==> src/rtl/accu_seq_ctrl_if.sv <==
// rtl/accu_seq_ctrl_if.sv - link between the sequencer and the one-accumulator FSM
interface accu_seq_ctrl_if;
    logic acc_rst;
    logic acc_next;
    logic acc_in;
    logic acc_out;

    modport master (output acc_rst, output acc_next, output acc_in, input acc_out);
    modport slave  (input acc_rst, input acc_next, input acc_in, output acc_out);
endinterface

==> src/rtl/accu_seq_ctrl.sv <==
// rtl/accu_seq_ctrl.sv - paced bit sequencer driving the accumulator and counting its hits
// Optional ACCU_SEQ_TRACE_EN adds a per-bit trace of sampled acc_out.
module accu_seq_ctrl #(
    parameter int W         = 16,
    parameter int PULSE_CYC = 2,
    parameter int GAP_CYC   = 4,
    parameter int CNT_W     = 5
) (
    input  logic             clk,
    input  logic             reset,
    input  logic             start,
    input  logic             abort,
    input  logic [W-1:0]     pattern,
    input  logic [CNT_W-1:0] len,
    accu_seq_ctrl_if.master  acc,
    output logic             busy,
    output logic             done,
    output logic [CNT_W-1:0] bit_index,
    output logic [CNT_W-1:0] hit_count
`ifdef ACCU_SEQ_TRACE_EN
    ,
    output logic [W-1:0]     trace
`endif
);

    localparam int PG_MAX = (PULSE_CYC > GAP_CYC) ? PULSE_CYC : GAP_CYC;
    localparam int PH_W   = (PG_MAX > 1) ? $clog2(PG_MAX) : 1;
    localparam logic [CNT_W-1:0] W_CNT    = CNT_W'(W);
    localparam logic [PH_W-1:0]  PULSE_LST = PH_W'(PULSE_CYC - 1);
    localparam logic [PH_W-1:0]  GAP_LST   = PH_W'(GAP_CYC - 1);

    typedef enum logic [2:0] {
        IDLE   = 3'd0,
        LOAD   = 3'd1,
        DRIVE  = 3'd2,
        GAP    = 3'd3,
        SAMPLE = 3'd4,
        FIN    = 3'd5
    } state_t;

    state_t           state, state_n;
    logic [PH_W-1:0]  ph_cnt;
    logic [W-1:0]     pat_q;
    logic [CNT_W-1:0] len_q;
    logic [CNT_W-1:0] len_eff;
    logic [CNT_W-1:0] bit_index_n;
    logic             accept;
    logic             last_bit;
    logic             bit_n;

    assign len_eff  = (len > W_CNT) ? W_CNT : len;
    assign accept   = (state == IDLE) && start && !abort;
    assign last_bit = (bit_index == len_q - CNT_W'(1));

    always_ff @(posedge clk or posedge reset) begin
        if (reset) begin
            state <= IDLE;
        end else begin
            state <= state_n;
        end
    end

    always_comb begin
        state_n     = state;
        bit_index_n = bit_index;
        case (state)
            IDLE: begin
                if (accept) begin
                    state_n     = LOAD;
                    bit_index_n = '0;
                end
            end
            LOAD: begin
                if (abort)              state_n = IDLE;
                else if (len_q == '0)   state_n = FIN;
                else                    state_n = DRIVE;
            end
            DRIVE: begin
                if (abort)                   state_n = IDLE;
                else if (ph_cnt == PULSE_LST) state_n = GAP;
            end
            GAP: begin
                if (abort)                 state_n = IDLE;
                else if (ph_cnt == GAP_LST) state_n = SAMPLE;
            end
            SAMPLE: begin
                if (abort) begin
                    state_n = IDLE;
                end else if (last_bit) begin
                    state_n = FIN;
                end else begin
                    state_n     = DRIVE;
                    bit_index_n = bit_index + CNT_W'(1);
                end
            end
            FIN:     state_n = IDLE;
            default: state_n = IDLE;
        endcase
    end

    // Bit presented during the upcoming slot; bit_index_n already points at it.
    always_comb begin
        bit_n = 1'b0;
        for (int i = 0; i < W; i++) begin
            if (bit_index_n == CNT_W'(i)) bit_n = pat_q[i];
        end
    end

    always_ff @(posedge clk or posedge reset) begin
        if (reset) begin
            ph_cnt       <= '0;
            pat_q        <= '0;
            len_q        <= '0;
            bit_index    <= '0;
            hit_count    <= '0;
            busy         <= 1'b0;
            done         <= 1'b0;
            acc.acc_rst  <= 1'b0;
            acc.acc_next <= 1'b0;
            acc.acc_in   <= 1'b0;
        end else begin
            if (accept) begin
                pat_q     <= pattern;
                len_q     <= len_eff;
                hit_count <= '0;
            end
            if (state == SAMPLE && !abort && acc.acc_out && hit_count != '1) begin
                hit_count <= hit_count + CNT_W'(1);
            end
            bit_index <= bit_index_n;

            // Phase counter restarts on every entry so each phase runs its full length.
            if ((state_n == DRIVE || state_n == GAP) && state_n == state) begin
                ph_cnt <= ph_cnt + PH_W'(1);
            end else begin
                ph_cnt <= '0;
            end

            acc.acc_rst  <= (state_n == LOAD);
            acc.acc_next <= (state_n == DRIVE);
            busy         <= (state_n == LOAD) || (state_n == DRIVE) ||
                            (state_n == GAP)  || (state_n == SAMPLE);
            done         <= (state_n == FIN);
            acc.acc_in   <= ((state_n == DRIVE) || (state_n == GAP) || (state_n == SAMPLE))
                            ? bit_n : 1'b0;
        end
    end

`ifdef ACCU_SEQ_TRACE_EN
    always_ff @(posedge clk or posedge reset) begin
        if (reset) begin
            trace <= '0;
        end else if (state_n == LOAD) begin
            trace <= '0;
        end else if (state == SAMPLE && !abort) begin
            for (int i = 0; i < W; i++) begin
                if (bit_index == CNT_W'(i)) trace[i] <= acc.acc_out;
            end
        end
    end
`endif

endmodule

==> src/flat_wrapper.sv <==
// flat-port wrapper written by rule: the top's interface ports become plain ports
module accu_seq_ctrl_flat 
#(
    parameter int W         = 16,
    parameter int PULSE_CYC = 2,
    parameter int GAP_CYC   = 4,
    parameter int CNT_W     = 5
)
  (clk, reset, start, abort, pattern, len, busy, done, bit_index, hit_count, acc_acc_rst, acc_acc_next, acc_acc_in, acc_acc_out);
  accu_seq_ctrl_if acc_i ();
  input  logic clk;
  input  logic reset;
  input  logic start;
  input  logic abort;
  input  logic [W-1:0] pattern;
  input  logic [CNT_W-1:0] len;
  output logic busy;
  output logic done;
  output logic [CNT_W-1:0] bit_index;
  output logic [CNT_W-1:0] hit_count;
  output wire logic [$bits(acc_i.acc_rst)-1:0] acc_acc_rst;
  output wire logic [$bits(acc_i.acc_next)-1:0] acc_acc_next;
  output wire logic [$bits(acc_i.acc_in)-1:0] acc_acc_in;
  input wire logic [$bits(acc_i.acc_out)-1:0] acc_acc_out;
  assign acc_acc_rst = acc_i.acc_rst;
  assign acc_acc_next = acc_i.acc_next;
  assign acc_acc_in = acc_i.acc_in;
  assign acc_i.acc_out = acc_acc_out;
  accu_seq_ctrl #(.W(W), .PULSE_CYC(PULSE_CYC), .GAP_CYC(GAP_CYC), .CNT_W(CNT_W)) u_core (.clk(clk), .reset(reset), .start(start), .abort(abort), .pattern(pattern), .len(len), .acc(acc_i), .busy(busy), .done(done), .bit_index(bit_index), .hit_count(hit_count));
endmodule
==> config.mk <==
export PLATFORM = asap7
export DESIGN_NAME = accu_seq_ctrl_flat
export DESIGN_NICKNAME = d
export VERILOG_FILES = /design/src/rtl/accu_seq_ctrl_if.sv /design/src/rtl/accu_seq_ctrl.sv /design/src/flat_wrapper.sv
export SDC_FILE = /design/constraint.sdc
export NUM_CORES = 1
export LEC_CHECK = 0
export BUFFER_PORTS_ARGS = -buffer_cell BUFx2_ASAP7_75t_R
export CORE_MARGIN = 1
export CORE_UTILIZATION = 62
export CORNER = TC
export CTS_CLUSTER_SIZE = 10
export DETAILED_ROUTE_END_ITERATION = 12
export GPL_TIMING_DRIVEN = 0
export PLACE_DENSITY = 0.91
export REMOVE_ABC_BUFFERS = 1
export SKIP_LAST_GASP = 1
export SLEW_MARGIN = 20
export SYNTH_ARGS = -nofsm -noshare
export SYNTH_HDL_FRONTEND = slang
export SYNTH_SLANG_ARGS = --single-unit
==> constraint.sdc <==
# times in ps, capacitances in fF
create_clock -name clk -period 830 [get_ports clk]
set_clock_uncertainty 20 [all_clocks]
set_input_delay 83 -clock clk [delete_from_list [all_inputs] [get_ports clk]]
set_output_delay 83 -clock clk [all_outputs]
set_load 0.5 [all_outputs]
## Yosys cells after proc, flatten, opt, wreduce, memory -nomap -nowiden

Index checks and enable logic that the tools add are counted.

| cells by class | value |
|---|---|
| add/subtract/negate cells | 4 |
| order comparisons | 1 |
| equal/unequal tests | 29 |
| mux-type cells | 35 |
| reductions and logical operators | 16 |

Operators with widths:

| kind | number |
|---|---|
| $eq A5 B4 Y1 const B | 8 |
| $mux W5 | 6 |
| $mux W3 | 9 |
| $eq A5 B3 Y1 const B | 4 |
| $mux W1 | 17 |
| $pmux W3 S5 | 1 |
| $eq A3 B2 Y1 const B | 4 |
| $add A5 B1 Y5 const B | 2 |
| $eq A5 B2 Y1 const B | 2 |
| $logic_not A5 Y1 | 2 |
| $pmux W5 S2 | 1 |
| $eq A3 B3 Y1 const B | 3 |
| $eq A3 B1 Y1 const B | 2 |
| $logic_and A1 B1 Y1 | 6 |
| $eq A5 B1 Y1 const B | 1 |
| $eq A5 B5 Y1 | 1 |
| $gt A5 B5 Y1 const B | 1 |
| $logic_or A1 B1 Y1 | 5 |
| $ne A5 B5 Y1 const B | 1 |
| $sub A5 B1 Y5 const B | 1 |
| $eq A3 B3 Y1 | 1 |
| $logic_not A3 Y1 | 1 |
| $add A2 B1 Y2 const B | 1 |
| $eq A2 B1 Y1 const B | 1 |
| other kinds (4) | 4 |

| word-level totals | value |
|---|---|
| register bits | 41 |
| input bits | 26 |

## Depth between registers and ports, before layout

Gate-level depths: netlist of run 1.

| depth | value |
|---|---|
| depth after elaboration | 23 |
| depth in mapped cells | 12 |
| gate-level depth less buffers | 10 |

## Worst setup path before layout of run 1

No wires, ideal clock.

| path | value |
|---|---|
| kind | reg2reg |
| from | register u_core.bit_index[2] |
| to | register, netlist name u_core.acc.acc_in |
| arrival | 368.4 ps |
| required time | 791.0 ps |
| path slack | 422.6 ps |
| stages on the path, launching flop included | 11 |
| buffers on the path | 1 |
| clock period less this slack | 407.4 ps |
| path through | DFFASRHQNx1 XOR2x1 NAND3x1 AO21x2 AO21x2 BUFx6f AND5x1 OR5x1 AND5x1 AO211x2 AO211x2 |

| on the way | value |
|---|---|
| longest elaborated chain between the ends | 22 |
| elaborated cells on any way between the ends | 47 |

Ends and longest elaborated chain:

| item | RTL line | source |
|---|---|---|
| start: declaration | accu_seq_ctrl.sv:18 | `output logic [CNT_W-1:0] bit_index,` |
| start signal: assignment | accu_seq_ctrl.sv:130 | `bit_index <= bit_index_n;` |
| $add A5 B1 Y5 or $eq A5 B5 Y1 (tied branches) | accu_seq_ctrl.sv:93, accu_seq_ctrl.sv:53 |  |
| $mux W5 | accu_seq_ctrl.sv:89 | `end else if (last_bit) begin` |
| $mux W5 | accu_seq_ctrl.sv:87 | `if (abort) begin` |
| $pmux W5 S2 | accu_seq_ctrl.sv:66 | `case (state)` |
| $logic_not A5 Y1 | accu_seq_ctrl.sv:105 | `if (bit_index_n == CNT_W'(i)) bit_n = pat_q[i];` |
| $mux W1 (16 in a row) | accu_seq_ctrl.sv:105 |  |
| $mux W1 (*) | accu_seq_ctrl.sv:145 | `? bit_n : 1'b0;` |

Mark *: on every way between the ends. The rest lies on a longest branch, timed or not.
A chain may end at the register's enable or synchronous reset.

## Worst setup path in the final report of run 1

| path | value |
|---|---|
| from | register u_core.state[1] |
| to | register, netlist name u_core.acc.acc_in |

| on the way | value |
|---|---|
| longest elaborated chain between the ends | 23 |
| elaborated cells on any way between the ends | 53 |

Ends and longest elaborated chain:

| item | RTL line | source |
|---|---|---|
| start: declaration | accu_seq_ctrl.sv:41 | `state_t state, state_n;` |
| start signal: assignment | accu_seq_ctrl.sv:59 | `state <= state_n;` |
| $logic_not A3 Y1 | accu_seq_ctrl.sv:52, accu_seq_ctrl.sv:66 |  |
| $logic_and A1 B1 Y1 (2 in a row) | accu_seq_ctrl.sv:52 | `assign accept = (state == IDLE) && start && !abort;` |
| $mux W5 | accu_seq_ctrl.sv:68 | `if (accept) begin` |
| $pmux W5 S2 | accu_seq_ctrl.sv:66 |  |
| $logic_not A5 Y1 | accu_seq_ctrl.sv:105 |  |
| $mux W1 (16 in a row) | accu_seq_ctrl.sv:105 |  |
| $mux W1 (*) | accu_seq_ctrl.sv:145 |  |

Marks and branches as above.

==> results of run 1 <==
metal layers:
metal  GRT usage [%]  vias to the layer above  routed length [um]
M7                 0                        -                   0
M6                 0                        0                   0
M5             3.122                        0                  27
M4             2.948                       27                  69
M3             18.85                      188                 341
M2             19.46                     1443                 212
M1                 -                      990                   -
logic make-up (layout without fill, tap and decap cells):
family	count (synthesis)	after routing	share of synthesized area (%)
XOR/XNOR	7	7	3.204
other	1	41	0.1201
buffers and inverters	45	85	7.209
flip-flops	41	41	42.69
AND/OR/NAND/NOR	96	96	24.43
AO/OA/AOI/OAI	66	66	22.35
worst max path at each step:
stage	startpoint	endpoint	slack (ps)	cells past startpoint
after detailed placement	abort	u_core.acc.acc_in	325	11
after global placement	abort	u_core.acc.acc_in	236	10
final	u_core.state[1]	u_core.acc.acc_in	370	9
after CTS	u_core.state[1]	u_core.acc.acc_in	376	9
after floorplan	abort	u_core.acc.acc_in	312	9
after global routing	u_core.state[1]	u_core.acc.acc_in	365	9
critical path: stages (launching register included):
cell and delay, ps:
DFFASRHQNx1 81, NAND2x1 24, OR3x1 67, BUFx6f 40
NAND2x1 19, AO21x1 48, AO211x2 46, AND5x1 38
AO211x2 29, AO211x2 28
area by class of cell:
class / count / share of cell area [%]
tap: 56 / 3.776
sequential: 41 / 35.94
inverter: 33 / 3.574
clock buffer: 8 / 2.124
tie: 41 / 4.147
multi-input combinational: 169 / 42.08
timing repair buffer: 44 / 8.361
where the power goes:
group / switching (W) / internal [W] / total, W / leakage [nW]
Combinational: 0.0000410 / 0.0000474 / 0.0000884 / 23.3
Clock: 0.0000185 / 0.0000192 / 0.0000377 / 1.13
Sequential: 0.0000172 / 0.0000748 / 0.0000919 / 6.77
stage by stage:
stage / cell area (um2) / worst slack [ps] / power, W / utilization [%]
5_1_grt: 43.24 / 365.3 / 0.0002247 / 75.13
2_1_floorplan: 37.06 / 312.1 / 0.0001651 / -
6_report: 43.24 / 370.0 / 0.0002181 / 75.13
3_5_place_dp: 42.33 / 324.6 / 0.0001811 / 73.53
3_3_place_gp: 41.61 / 235.7 / 0.0001777 / 72.29
4_1_cts: 43.24 / 376.0 / 0.0002177 / 75.13
cells in the final DEF, fill, tap and decap left out:
| cell type | netlist | final |
|---|---|---|
| AND2x2 | 9 | 9 |
| AOI21x1 | 3 | 3 |
| OR4x2 | 1 | 1 |
| AOI22x1 | 1 | 1 |
| NAND2x2 | 1 | 1 |
| BUFx8 | 0 | 2 |
| OR4x1 | 6 | 6 |
| AOI221x1 | 1 | 1 |
| AO211x2 | 4 | 4 |
| AND3x1 | 15 | 15 |
| NAND3x1 | 1 | 1 |
| NAND2x1 | 26 | 26 |
| INVx1 | 27 | 26 |
| XOR2x1 | 1 | 1 |
| NOR2x1 | 6 | 6 |
| XNOR2x1 | 2 | 2 |
| BUFx10 | 0 | 1 |
| BUFx12f | 0 | 1 |
| AO21x1 | 12 | 12 |
| OAI21x1 | 9 | 9 |
| AO31x2 | 1 | 1 |
| DFFASRHQNx1 | 41 | 41 |
| XOR2x2 | 4 | 4 |
| AND5x1 | 3 | 3 |
| AO32x1 | 2 | 2 |
| OR2x2 | 9 | 9 |
| AOI211x1 | 6 | 6 |
| AO21x2 | 2 | 2 |
| BUFx6f | 3 | 3 |
| OR5x1 | 3 | 3 |
| TIEHIx1 | 1 | 41 |
| AO221x1 | 2 | 2 |
| BUFx2 | 9 | 45 |
| OA21x2 | 20 | 20 |
| AND4x1 | 1 | 1 |
| AND4x2 | 2 | 2 |
| OR3x1 | 13 | 13 |
| OA211x2 | 3 | 3 |
| INVx2 | 6 | 7 |
sequential cells by signal (all words and copies together), names as in the netlist:
name / flops
u_core.acc.acc_in: 1
u_core.acc.acc_next: 1
u_core.acc.acc_rst: 1
u_core.bit_index: 5
u_core.busy: 1
u_core.done: 1
u_core.hit_count: 5
u_core.len_q: 5
u_core.pat_q: 16
u_core.ph_cnt: 2
u_core.state: 3
==> impl_results.md, run 1 <==
- Cell variety after synth: 36
- R2r endpoint: u_core.acc.acc_in
- FF-to-FF path depth: 9
- Final setup fails: 0
- Min cycle time layout: 460.0 ps
- Power per cell area: 5043 mW/mm2
- Core Footprint: 57.56 um2
- Grt ovf: 0
- Peak supply drop: 1.182 mV
- Drc violations: 0
- Top area cells in the synthesized netlist: DFFASRHQNx1 43%, NAND2x1 6.2%, OA21x2 5.6%, AND3x1 3.6%, INVx1 3.2%
- Overall routing resource usage: 9.088%
- Seq/Total Area, Yosys: 42.69%
- Multi-input logic area: 18.20 um2
- Cts hold-fix bufs: 0
- Antenna cells: 0
- Routed Antenna Nets: 0
- CTS tree: done
- Syn Area/Cell: 0.1422 um2
- Pin count of the biggest net entering global routing: 23
- Die height: 9.662 um
- CTS Buf Count: 5
- Hold_ws: 20.64 ps
- Status: complete, no violations
- Setup CP Type: reg2reg
- Count of final hold-check violations: 0
- Most frequent cell after synthesis: DFFASRHQNx1
- Worst-Skew Late Latency: 54 ps
- Ys flop type: DFFASRHQNx1
- Layout cell share with drive strength beyond 1: 34.23%
- First-pass GRT wire length: 1.056 mm
- Req. time, crit path: 849 ps
- TNS Setup: 0 ps
- Lkg Pwr: 31.15 nW
- Critical path arrival: 479 ps
- Die area: 93.35 um2
- Num rows: 28
- Vias per cell: 6.755
- Post-cts sizing count: 0
- Layout Cells excl Fill: 392
- Initial Utilization: 63.25%
- Cell count after synthesis: 256
- H-tree levels: 2
- Startpoint Class: register
- Final wirelength: 651 um
- Final Slew Violations: 0
- Synth top area share: 42.69%
- Fin nets: 361
- GPL Wtd Cong: 0.5653
- Iteration-0 DRC Markers: 52
- Die width: 9.662 um
- Clk sinks: 41
- Clk buf depth: 2
- Final period utilization: 55.42%
- Worst hold path class: in2async
- Synth area leader: DFFASRHQNx1
- First-pass DRT Iterations: 6
- Crit end category: register
- Vias in the first global route: 2401
- Wire per inst: 1.661 um
- DR vias: 2648
- Critical path fanouts, max: 13
- Syn Std Cell Area: 36.41 um2
- Filler cell count: 300
- Worst Tran Pin Value: 100.2 ps
- Root buffer cell: BUFx2
- Worst R2R Start: u_core.state[1]
- Setup Fix Bufs, Post-CTS: 0
- Reg clk slew, reported paths: 37 ps
- Dpl hpwl: 504.4 um
- I/O pins: 41
- Fmax: 2174 MHz
- Register Area: 15.54 um2
- Flop and latch count out of synthesis: 41
- RSZ-0062 raised after global routing: no
- Max_cap viols: 0
- Area Growth Syn to Fin: 18.78%
- Post-synth top cells: 41 x DFFASRHQNx1, 27 x INVx1, 26 x NAND2x1
- Slew HR: 68.68%
- Placed cell count: 384
- Count of input and output buffers: 40
- Async set or reset register ratio after synthesis: 100.0%
- Synth warnings: 1
- Reg2Reg Setup Slack: 370 ps
Note: power is estimated with default switching activity, not from simulation.
==> run 2, diff against run 1 <==
Settings changed: CORE_UTILIZATION 62 to 52, PLACE_DENSITY 0.91 to 0.82.
Clock period 830 ps to 372 ps, I/O delays scaled along.
==> run 2 against run 1 <==
  * The run now ends with setup timing unresolved
  * Final area grew 11%
  * Worst hold slack got worse by 19 ps
  * Critical path depth increased by 1
  * Wire length rose by 9.8%
  * Sequential share of layout area is 3.5 points lower
  * Cell count rose by 15%
  * Critical endpoint unchanged
  * Highest routed layer unchanged
==> impl_results.md, run 2 (same netlist as run 1, synthesis figures left out) <==
- Vias in the first global route: 2640
- Worst-Skew Late Latency: 57 ps
- Filler cell count: 327
- Reg clk slew, reported paths: 39 ps
- Fmax: 2457 MHz
- Setup CP Type: reg2reg
- Power per cell area: 10280 mW/mm2
- Int Pwr: 0.0003133 W
- Util after Layout: 71.23%
- DR vias: 2792
- Worst hold path class: in2reg
- FF-to-FF path depth: 10
- H-tree levels: 2
- Drc violations: 0
- Die area: 107.5 um2
- Commonest non-fill, non-tap cell in the layout: BUFx2
- Worst Tran Pin Value: 102.1 ps
- Fin nets: 417
- Vias per cell: 6.177
- Top reg by flops: u_core.pat_q
- Wire per inst: 1.582 um
- Final setup fails: 1
- Die width: 10.37 um
- Total power: 0.0004935 W
- Combinational fraction of design power: 46.6%
- Critical path fanouts, max: 7
- Die height: 10.37 um
- Clk sinks: 41
- Lkg Pwr: 37.17 nW
- Max FFs per register: 16
- First-pass GRT wire length: 1.190 mm
- Count of final hold-check violations: 0
- Count of input and output buffers: 40
- RSZ-0062 raised after global routing: yes
- Final Slew Violations: 0
- Routed Antenna Nets: 0
- Pin count of the biggest net entering global routing: 26
- Slew HR: 68.09%
- Grt ovf: 0
- P_sw: 0.0001801 W
- Layout cell share with drive strength beyond 1: 44.90%
- Failing checks: setup timing
- Clk buf depth: 2
- Worst Slack Setup Final: -34.95 ps
- Overall routing resource usage: 8.421%
- Root buffer cell: BUFx2
- GPL Wtd Cong: 0.5261
- Req. time, crit path: 392 ps
- Startpoint Class: register
- Min cycle time layout: 406.9 ps
- CTS Buf Count: 5
- Worst R2R Start: u_core.len_q[2]
- Final period utilization: 109.4%
- Area Growth Syn to Fin: 31.80%
- Net Sw Frac: 36.50%
- Status: finished with violations
- HP Start: len[1]
- Peak supply drop: 2.051 mV
- First-pass DRT Iterations: 3
- Most frequent cells in the layout: 87 x BUFx2, 41 x DFFASRHQNx1, 41 x TIEHIx1
- Reg2Reg Setup Slack: -35 ps
- Core Footprint: 67.36 um2
- R2r endpoint: u_core.acc.acc_in
- Iteration-0 DRC Markers: 34
- CTS tree: done
- Hold Path End: u_core.len_q[1]
- Antenna cells: 0
- Num rows: 30
- I/O pins: 41
- Critical path arrival: 427 ps
- Max_cap viols: 0
- Clock power share: 13.0%
- Final wirelength: 715 um
- Crit end category: register
- Hold depth: 5
- Dpl hpwl: 499.4 um
- Initial Utilization: 54.05%
- Part of the power in registers: 40.4%
[run 2: changes by cell type in the layout (fill, tap and decap cells not counted), moves of 2 or more]
cell,delta
AND5x1,-2
AND5x2,+2
BUFx2,+42
BUFx3,+13
BUFx6f,+2
BUFx8,-2
[run 2: area by class of cell]
| class | count | area [um2] | area share [%] |
|---|---|---|---|
| clock buffer | 6 | 0.4374 | 0.9116 |
| clock inverter | 2 | 0.1750 | 0.3646 |
| inverter | 33 | 1.545 | 3.221 |
| multi-input combinational | 169 | 18.65 | 38.86 |
| sequential | 41 | 15.54 | 32.39 |
| tap | 60 | 1.750 | 3.646 |
| tie | 41 | 1.793 | 3.737 |
| timing repair buffer | 100 | 8.092 | 16.86 |
[run 2: what timing repair did]
item | in CTS | in global routing
pin swaps | 14 | 2
resized for setup | 7 | 1
setup buffers | 15 | 0
setup endpoints to repair | 3 | 2
hold buffers | 40 | 1
endpoints found under the hold margin | 40 | 1
gates cloned | 0 | 0
[run 2: layer usage]
layer,wire length (um),up-vias,share of wire [%],GRT usage (%)
M1,-,1102,-,-
M2,249,1530,35,17.44
M3,377,132,53,17.84
M4,61,28,8.5,2.901
M5,27,0,3.8,2.824
M6,0,0,0,0
M7,0,-,0,0
[run 2: how the worst max path moves through the flow]
stage,to,start,cells past startpoint
after floorplan,u_core.acc.acc_in,u_core.state[1],8
final,u_core.acc.acc_in,u_core.len_q[2],10
after global placement,u_core.acc.acc_in,abort,10
after CTS,u_core.acc.acc_in,u_core.len_q[2],10
after global routing,u_core.acc.acc_in,u_core.len_q[2],10
after detailed placement,u_core.acc.acc_in,abort,11
[run 2: stage by stage]
step / area [um2] / setup slack [ps] / TNS, ps / hold WS (ps) / std cells
6_report: 47.98 / -34.95 / -34.95 / 1.550 / 452
5_1_grt: 47.98 / -45.31 / -48.17 / 0.4510 / 452
4_1_cts: 47.85 / -32.22 / -32.22 / 0.3129 / 451
3_5_place_dp: 42.50 / -70.92 / -76.62 / 38.12 / 388
3_3_place_gp: 41.73 / -176.3 / -2114 / 43.13 / 384
2_1_floorplan: 37.06 / -121.5 / -869.8 / 26.67 / 284
[run 2: critical path, stage by stage, from the launching register on]
cell and delay, ps:
DFFASRHQNx1 82, XOR2x1 37, NAND3x1 16, AO21x2 24, AO21x2 33, BUFx3 24
AO21x1 25, AO221x1 32, AND5x2 41, AO211x2 28, AO211x2 27
[run 2: power groups by stage]
stage / logic [W] / registers [W] / clock network, W
after CTS: 0.000228 / 0.000199 / 0.0000649
after global routing: 0.000240 / 0.000202 / 0.0000683
after detailed placement: 0.000195 / 0.000208 / 0
after floorplan: 0.000166 / 0.000203 / 0
final: 0.000230 / 0.000199 / 0.0000643
after global placement: 0.000189 / 0.000208 / 0
==> run 3, diff against run 2 <==
Clock period 372 ps to 335 ps, I/O delays scaled along.
==> run 3 against run 2 <==
  * Worst hold slack improved by 3.0 ps
  * Combinational power rose by 16%
  * Core utilization rose by 1.0 points
  * Die area did not move
  * Register-to-register slack got worse by 37 ps
  * Critical endpoint unchanged
  * Via count rose by 2.7%
  * Largest cell class unchanged
  * Clock power rose by 11%
  * The flow still finishes with violations (setup timing)
  * Sequential power rose by 11%
==> impl_results.md, run 3 (same netlist as run 1, synthesis figures left out) <==
- Status: finished with violations
- Die height: 10.37 um
- Final wirelength: 728 um
- H-tree levels: 2
- Req. time, crit path: 355 ps
- Max FFs per register: 16
- Total power: 0.0005574 W
- Count of input and output buffers: 40
- Min cycle time layout: 406.7 ps
- Crit end category: register
- DR WL M3: 379 um
- Worst Slack Setup Final: -71.67 ps
- CTS Buf Count: 5
- Fin nets: 424
- Antenna cells: 0
- Dpl hpwl: 499.4 um
- Num rows: 30
- First-pass DRT Iterations: 4
- Final setup fails: 9
- First-pass GRT wire length: 1.200 mm
- HP Start: pattern[15]
- Clk sinks: 41
- Lkg Pwr: 38.29 nW
- Peak supply drop: 2.295 mV
- Count of final hold-check violations: 0
- GPL Wtd Cong: 0.5261
- Root buffer cell: BUFx2
- DR vias: 2866
- Max_cap viols: 0
- Critical path arrival: 427 ps
- Initial Utilization: 54.05%
- Drc violations: 0
- Worst-Skew Late Latency: 56 ps
- Most frequent cells in the layout: 91 x BUFx2, 41 x DFFASRHQNx1, 41 x TIEHIx1
- Top reg by flops: u_core.pat_q
- Wire per inst: 1.586 um
- Post-route cell area: 48.65 um2
- Slew HR: 74.36%
- Worst Tran Pin Value: 82.04 ps
- Fmax: 2459 MHz
- CTS tree: done
- Power per cell area: 11460 mW/mm2
- Die width: 10.37 um
- Placed cell areas: 42.50 um2
- Routed Antenna Nets: 0
- Core Footprint: 67.36 um2
- Die area: 107.5 um2
- Pin count of the biggest net entering global routing: 26
- Clk buf depth: 2
- RSZ-0062 raised after global routing: yes
- Final Slew Violations: 0
- Grt ovf: 0
- Area Growth Syn to Fin: 33.64%
- Worst hold path class: in2reg
- I/O pins: 41
- Vias in the first global route: 2658
- Failing checks: setup timing
- Reg clk slew, reported paths: 41 ps
- Startpoint Class: register
- Final period utilization: 121.4%
- M2 Routed Length: 250 um
- Worst R2R Start: u_core.len_q[2]
- Iteration-0 DRC Markers: 51
- Crit path launch: u_core.len_q[2]
- Overall routing resource usage: 8.494%
- Wire length on M4: 65 um
- Layout cell share with drive strength beyond 1: 46.37%
- Vias per cell: 6.244
- Util after Layout: 72.23%
- Commonest non-fill, non-tap cell in the layout: BUFx2
- Setup CP Type: reg2reg
- Critical path fanouts, max: 7
==> run 3: changes by cell type in the layout (fill, tap and decap cells not counted) <==
cell and change:
AO21x1 -1, AO21x2 +1, BUFx6f +1, INVx1 -1, BUFx3 +2, INVx4 +1, BUFx2 +4
==> run 3: cell type report <==
class	instances	area, um2
Fill cell	332	18.71
Multi-Input combinational cell	169	18.66
Sequential cell	41	15.54
Timing Repair Buffer	107	8.704
Tie cell	41	1.793
Tap cell	60	1.750
Inverter	33	1.589
Clock buffer	6	0.4374
Clock inverter	2	0.1750
==> run 3: repair_timing <==
item                                   CTS  global route
setup buffers                           16             2
gates resized for setup                  8             5
hold buffers                            43             2
setup endpoints to repair                9             9
endpoints found under the hold margin   41             4
pin swaps                               14             8
==> run 3: where the power goes <==
group / switching [W] / internal (W) / leakage (nW)
sequential: 0.0000353 / 0.000185 / 6.77
combinational: 0.000118 / 0.000148 / 30.9
clock: 0.0000503 / 0.0000213 / 0.614
total: 0.000203 / 0.000354 / 38.3
==> run 3: per-stage QoR <==
stage	instances	worst slack, ps	hold WS (ps)	TNS (ps)
6_report	459	-71.67	4.593	-134.9
5_1_grt	459	-82.44	1.242	-223.1
4_1_cts	455	-69.22	0.8516	-133.4
3_5_place_dp	388	-105.1	34.42	-235.9
3_3_place_gp	384	-209.6	40.58	-3440
2_1_floorplan	284	-158.5	22.97	-1663
==> run 3: path summary, 6_finish.rpt <==
kind / depth (start not counted) / slack, ps / to
worst max register to register: 10 / -72 / u_core.acc.acc_in
worst min-delay path: 4 / 5 / u_core.pat_q[15]
worst min register to register: 1 / 43 / u_core.hit_count[4]
worst max-delay path: 10 / -72 / u_core.acc.acc_in
min in group asynchronous: 5 / 18 / u_core.hit_count[3]
max in group asynchronous: 6 / 204 / u_core.done
==> run 3: worst max-delay path: stages, from the launching register on <==
cell         delay (ps)
DFFASRHQNx1          80
XOR2x1               36
OR3x1                22
AO21x2               22
AO21x2               33
BUFx3                24
AO21x2               24
AO221x1              31
AND5x2               41
AO211x2              28
AO211x2              27
==> run 3: routing by layer <==
layer | global-route usage [%] | vias up | part of all wire, %
M7 | 0 | - | 0
M1 | - | 1116 | -
M3 | 17.93 | 154 | 52
M6 | 0 | 0 | 0
M2 | 17.40 | 1566 | 34
M5 | 3.095 | 0 | 4.4
M4 | 2.975 | 30 | 8.9
